**src/rtl/dmem_wbuf.sv**
```systemverilog
// rtl/dmem_wbuf.sv - data memory with in-order write buffer, store-to-load forwarding and drain-on-idle
// Optional: DMEM_WBUF_COALESCE_EN merges stores into a matching pending entry.
module dmem_wbuf #(
  parameter int DEPTH = 4,
  parameter int AW    = 6
) (
  input  logic                       clk,
  input  logic                       reset,
  input  logic                       MemWrite,
  input  logic                       MemRead,
  input  logic [31:0]                DataAdr,
  input  logic [31:0]                WriteData,
  output logic [31:0]                ReadData,
  output logic                       Stall,
  output logic                       Empty,
  output logic [$clog2(DEPTH):0]     BufCount
);

  localparam int PW = $clog2(DEPTH);
  localparam int CW = PW + 1;

  logic [AW-1:0] adrQ [DEPTH];
  logic [31:0]   datQ [DEPTH];
  logic [31:0]   ram  [2**AW];

  logic [PW-1:0] head, tail;
  logic [CW-1:0] count;

  logic [AW-1:0] idx;
  logic          drain, alloc, coalHit;
  logic          fwdHit;
  logic [31:0]   fwdData;
  logic [PW-1:0] fwdSlot;
  logic          unusedBits;

  assign idx   = DataAdr[AW+1:2];
  assign drain = (count != '0) && !MemRead;

  // Walk oldest to youngest so the last match found is the youngest store.
  always_comb begin
    fwdHit  = 1'b0;
    fwdData = '0;
    fwdSlot = '0;
    for (int i = 0; i < DEPTH; i++) begin
      if ((CW'(i) < count) && (adrQ[head + PW'(i)] == idx)) begin
        fwdHit  = 1'b1;
        fwdData = datQ[head + PW'(i)];
        fwdSlot = head + PW'(i);
      end
    end
  end

`ifdef DMEM_WBUF_COALESCE_EN
  // A head entry leaving this edge cannot absorb the store; it must allocate.
  assign coalHit    = MemWrite && fwdHit && !(drain && (fwdSlot == head));
  assign unusedBits = ^{DataAdr[31:AW+2], DataAdr[1:0]};
`else
  assign coalHit    = 1'b0;
  assign unusedBits = ^{DataAdr[31:AW+2], DataAdr[1:0], fwdSlot};
`endif

  assign Stall    = MemWrite && (count == CW'(DEPTH)) && !coalHit;
  assign alloc    = MemWrite && !Stall && !coalHit;
  assign ReadData = fwdHit ? fwdData : ram[idx];
  assign Empty    = (count == '0);
  assign BufCount = count;

  always_ff @(posedge clk) begin
    if (!reset) begin
      head  <= '0;
      tail  <= '0;
      count <= '0;
    end else begin
      if (alloc) begin
        adrQ[tail] <= idx;
        datQ[tail] <= WriteData;
        tail       <= tail + 1'b1;
      end
      if (coalHit) begin
        datQ[fwdSlot] <= WriteData;
      end
      if (drain) begin
        ram[adrQ[head]] <= datQ[head];
        head            <= head + 1'b1;
      end
      count <= count + CW'(alloc) - CW'(drain);
    end
  end

endmodule

```
**config.mk**
```make
export PLATFORM = ihp-sg13g2
export DESIGN_NAME = dmem_wbuf
export DESIGN_NICKNAME = d
export VERILOG_FILES = /design/src/rtl/dmem_wbuf.sv
export SDC_FILE = /design/constraint.sdc
export NUM_CORES = 2
export LEC_CHECK = 0
export BUFFER_PORTS_ARGS = -buffer_cell sg13g2_buf_2
export CAP_MARGIN = 20
export CORE_UTILIZATION = 35
export CTS_CLUSTER_DIAMETER = 80
export DETAILED_ROUTE_END_ITERATION = 7
export GPL_TIMING_DRIVEN = 1
export HOLD_SLACK_MARGIN = 0.05
export PLACE_DENSITY = 0.55
export SLEW_MARGIN = 30
export SYNTH_ARGS = -nofsm -noshare
export SYNTH_HDL_FRONTEND = slang
export SYNTH_SLANG_ARGS = --single-unit
export TNS_END_PERCENT = 10
```
**constraint.sdc**
```tcl
create_clock -name clk -period 3.24 [get_ports clk]
set_input_delay 0.81 -clock clk [delete_from_list [all_inputs] [get_ports clk]]
set_output_delay 0.81 -clock clk [all_outputs]
set_load 0.005 [all_outputs]
```
After elaboration in Yosys (flattened, before gate mapping)

Memories as Yosys holds them, arrays and structs flattened. A register that Yosys moved wholly into a read port is not among the register bits.
Index checks and enable logic that the tools add are counted.

Memories: 3
Register bits: 7
Bits in writable memories: 2200

Memory list:

| name | words | bits a word | read ports | clocked after Yosys merged registers in | wr ports | RTL line | RTL |
|---|---|---|---|---|---|---|---|
| ram  | 64    | 32          | 1          | 0                                       | 1        | 24       | `logic [31:0] ram [2**AW];` |
| datQ | 4     | 32          | 4          | 1                                       | 1        | 23       | `logic [31:0] datQ [DEPTH];` |
| adrQ | 4     | 6           | 4          | 1                                       | 1        | 22       | `logic [AW-1:0] adrQ [DEPTH];` |

Magnitude comparators: 4
Equal/unequal tests: 5
Reduce and logical (&&, ||, !) cells: 11
Add/sub/neg operators: 6
Muxes and demuxes: 19

Operators by type and width:

| kind                  | count |
|---|---|
| $mux W32              | 5 |
| $eq A6 B6 Y1          | 4 |
| $mux W1               | 10 |
| $mux W2               | 4 |
| $logic_and A1 B1 Y1   | 7 |
| $lt A1 B3 Y1 const A  | 2 |
| $lt A2 B3 Y1 const A  | 2 |
| $add A2 B1 Y2 const B | 2 |
| $add A2 B2 Y2 const B | 2 |
| $add A3 B1 Y3         | 1 |
| $eq A3 B3 Y1 const B  | 1 |
| $logic_not A3 Y1      | 1 |
| $reduce_bool A3 Y1    | 1 |
| $sub A3 B1 Y3         | 1 |
| $logic_not A1 Y1      | 2 |

Longest topological paths before layout

An unclocked memory read counts as a cell.

Word-level depth: 8
Mapped depth: 15

Worst setup path before layout

Ideal clock, no wire load.

Path kind: input to output
Start point: in DataAdr[4]
End point: out ReadData[30]
Path buffers: 5
Data arrival time: 2.084 ns
Path slack: 0.346 ns
Required time: 2.430 ns
Stages on the path: 11
Cells stage by stage: buf_8 > buf_8 > buf_8 > buf_16 > buf_4 > mux4_1 > a22oi_1 > a21oi_1 > or4_1 > a221oi_1 > a21oi_1

Word-level cells in the longest chain between the ends: 7

RTL lines:

| item                                                    | RTL line | RTL |
|---|---|---|
| from (decl)                                             | 11       | `input logic [31:0] DataAdr,` |
| $eq A6 B6 Y1                                            | 45       | `if ((CW'(i) < count) && (adrQ[head + PW'(i)] == idx)) begin` |
| $logic_and A1 B1 Y1                                     | 45       |  |
| $mux W32 / $mux W1 (equally long branches) (4 in a row) | 45       |  |
| $mux W32 (*)                                            | 64       | `assign ReadData = fwdHit ? fwdData : ram[idx];` |
| to (decl)                                               | 13       | `output logic [31:0] ReadData,` |

Mark *: on every way between the ends. The rest lies on a longest branch, timed or not.

Worst setup path after layout

Start point: in DataAdr[4]
End point: out ReadData[7]

The elaborated chain is that of the path after synthesis.

==> flow_summary.json <==
{
  "slew_headroom_pct": 71.4,
  "worst_slew_pin_slew_ns": 0.717,
  "grt_overflow": 0,
  "leakagePower_nw": 22200,
  "fin_nets": 12851,
  "antenna_left": 0,
  "numPlacedInstances": 12395,
  "status": "finished with violations",
  "postCtsHoldBufs": 0,
  "pre_cts_ws_ns": -1.60,
  "io_buffer_count": 78,
  "vias": 79291,
  "synth_seq_cells": 2209,
  "crit_required_ns": 2.43,
  "ioPinCount": 105,
  "die_width_um": 791,
  "wl_metal4_um": 15100,
  "ys.flop_type": "dfrbpq_1",
  "max_freq_mhz": 259,
  "syn_area_per_cell_um2": 21.3,
  "yosysTopAreaCellShare_pct": 54.1,
  "highest_layer": "Metal5",
  "dieHeight_um": 791,
  "routedLengthmetal2_um": 245000,
  "vias_per_cell": 6.17,
  "yosys-top-cells-area": "dfrbpq_1, mux4_1, o21ai_1, nand2_1, mux2_1",
  "clockBufferDepth": 4,
  "path_class": "input pin to output port",
  "initial_core_util_pct": 35.2,
  "taps": 0,
  "drtIter0Drc": 4475,
  "drt_pass1_iterations": 7,
  "die-area_um2": 625000,
  "netlist_instances": 9387,
  "gp_congestion": 0.471,
  "routed_wl_um": 492000,
  "slowest_stage": "a221oi_1",
  "antenna_found_initial": 8,
  "crit_path_cell_trace": "buf_16, buf_8, buf_16, buf_16, mux4_1, nand2_1, nand3_1, o21ai_1, a221oi_1, nor3_2, or4_1, a22oi_1, buf_2",
  "worst_setup_path_start_kind": "input pin",
  "finalHoldViolCount": 0,
  "yosysMostFrequentCell": "dfrbpq_1",
  "cts.sinks": 2209,
  "crit_fanout": 8,
  "fill_cells": 33334,
  "clk_pin_slew_ns": 0.02,
  "final_cells": 12845,
  "numCtsBuffers": 354,
  "yosysWarnings": 1,
  "grt_pass1_wl_um": 693000,
  "yosysTopAreaCell": "dfrbpq_1",
  "htreeDepth": 6,
  "endpoint_kind": "output port",
  "grt_use_total_pct": 9.79,
  "multiInputGateArea_um2": 73800,
  "rsz0062_at_grt": "true",
  "fin_skew_ns": 0.0195,
  "hold_class": "register to register",
  "coreArea_um2": 568000,
  "crit_path_frequent_cell": "buf_16",
  "wl_metal3_um": 231000,
  "seq_area_frac_synth_pct": 54.1,
  "grt_max_degree": 9,
  "drive_above_1_share_pct": 10.5,
  "ff_latch_area_um2": 108000,
  "slew_violations": 0,
  "netlist_area_um2": 200000,
  "fin_crit_ns": 3.85,
  "cts_root_buf": "buf_16",
  "wire_per_inst_um": 38.3,
  "setup_tns_ns": -12.29,
  "synth_cell_type_count": 42,
  "violations": "fanout limit, setup timing",
  "rows": 199,
  "ir_drop_mv": 15.5,
  "place_area_um2": 218000,
  "clk_latency_ns": 0.45,
  "cts_tree": "done",
  "cp.arrival_ns": 3.04,
  "power_density_nw_per_um2": 376,
  "grt_pass1_vias": 80656,
  "syn_to_final_growth_pct": 18.9,
  "stdcell_area_um2": 238000,
  "fin_crit_sh_pct": 119,
  "ys_top_cells_by_count": "dfrbpq_1, o21ai_1, nand2_1",
  "post-route-util_pct": 41.9,
  "dp_hpwl_um": 391000,
  "drv_cap": 0,
  "setup_viol": 32,
  "fanout_violations": 1,
  "drcViolationCount": 0,
  "timing.final.ws_setup_ns": -0.614,
  "critPathMaxStageDelay_ns": 0.61
}
-- kinds of logic (layout without fill, tap and decap cells) --
| family | count (synthesis) | in the layout | share of synthesized area (%) |
|---|---|---|---|
| AO/OA/AOI/OAI | 2301 | 2301 | 10.8 |
| AND/OR/NAND/NOR | 2402 | 2402 | 9.33 |
| flip-flops | 2209 | 2209 | 54.1 |
| other | 1 | 2218 | 0.00363 |
| XOR/XNOR | 34 | 34 | 0.247 |
| multiplexers | 1197 | 1197 | 16.3 |
| buffers and inverters | 1243 | 2484 | 9.13 |
-- report_power, final --
group          total (mW)  switching [mW]  internal, mW
logic                14.7            8.57          6.16
clock network        26.7            8.93          17.8
registers            47.8            2.33          45.5
total                89.3            19.8          69.5
-- placed cells by master, fill, tap and decap left out, types with 44 or more instances in the layout --
cell type	netlist	layout
dfrbpq_1	2209	2208
nor2_1	118	109
mux4_1	547	547
a221oi_1	69	69
buf_2	244	406
nand3_1	44	44
o21ai_1	1920	1920
buf_16	9	440
a21oi_1	130	121
nand2_1	1825	1817
tiehi	1	2209
nand2b_1	142	140
buf_4	180	173
nand2_2	53	61
buf_8	439	179
buf_1	344	1249
mux2_1	648	641
a22oi_1	143	143
-- sequential cells by signal, indices dropped and copies added (netlist names), named ones only --
name      count
BufCount      3
adrQ         24
datQ        128
head          2
ram        2048
tail          2
-- path summary, 6_finish.rpt --
kind / from / end / slack (ns) / cells after the start
hold / removal: ram[34][23] / ram[34][23] / 0.28 / 2
setup / recovery: DataAdr[4] / ReadData[7] / -0.61 / 13
hold reg to reg: ram[34][23] / ram[34][23] / 0.28 / 2
setup reg to reg: register / ram[9][18] / 0.35 / 14
-- per-layer routing --
layer | up-vias | track usage, %
Metal1 | 39914 | -
Metal2 | 37681 | 22.3
Metal3 | 1647 | 16.9
Metal4 | 49 | 0.290
Metal5 | - | 0.0242
-- what timing repair did --
action | CTS | global route
endpoints found under the hold margin | 0 | 0
setup endpoints to repair | 32 | 58
pin swaps | 62 | 30
setup buffers | 9 | 27
resized for setup | 146 | 73
-- layout make-up --
cell class                      count  area share, %
Timing Repair Buffer             2048           9.02
Multi-Input combinational cell   5934           31.0
Sequential cell                  2209           45.5
Tie cell                         2209           6.74
Inverter                           27         0.0725
Antenna cell                        9         0.0206
Clock buffer                      399           7.57
Clock inverter                     10         0.0290
-- worst max-delay path: cells and delay by family --
kind | cells | cell delay, ns
compound gates | 3 | 1.02
buf+inv | 5 | 0.47
mux | 1 | 0.22
simple gates | 4 | 0.51
-- per-stage QoR --
| stage | hold WS [ns] | power (mW) |
|---|---|---|
| after floorplan | 0.260 | 57.5 |
| after global placement | 0.270 | 62.1 |
| after detailed placement | 0.274 | 62.6 |
| after CTS | 0.281 | 89.2 |
| after global routing | 0.287 | 92.2 |
| final | 0.280 | 89.3 |
Power figures use the tool's default switching activity.
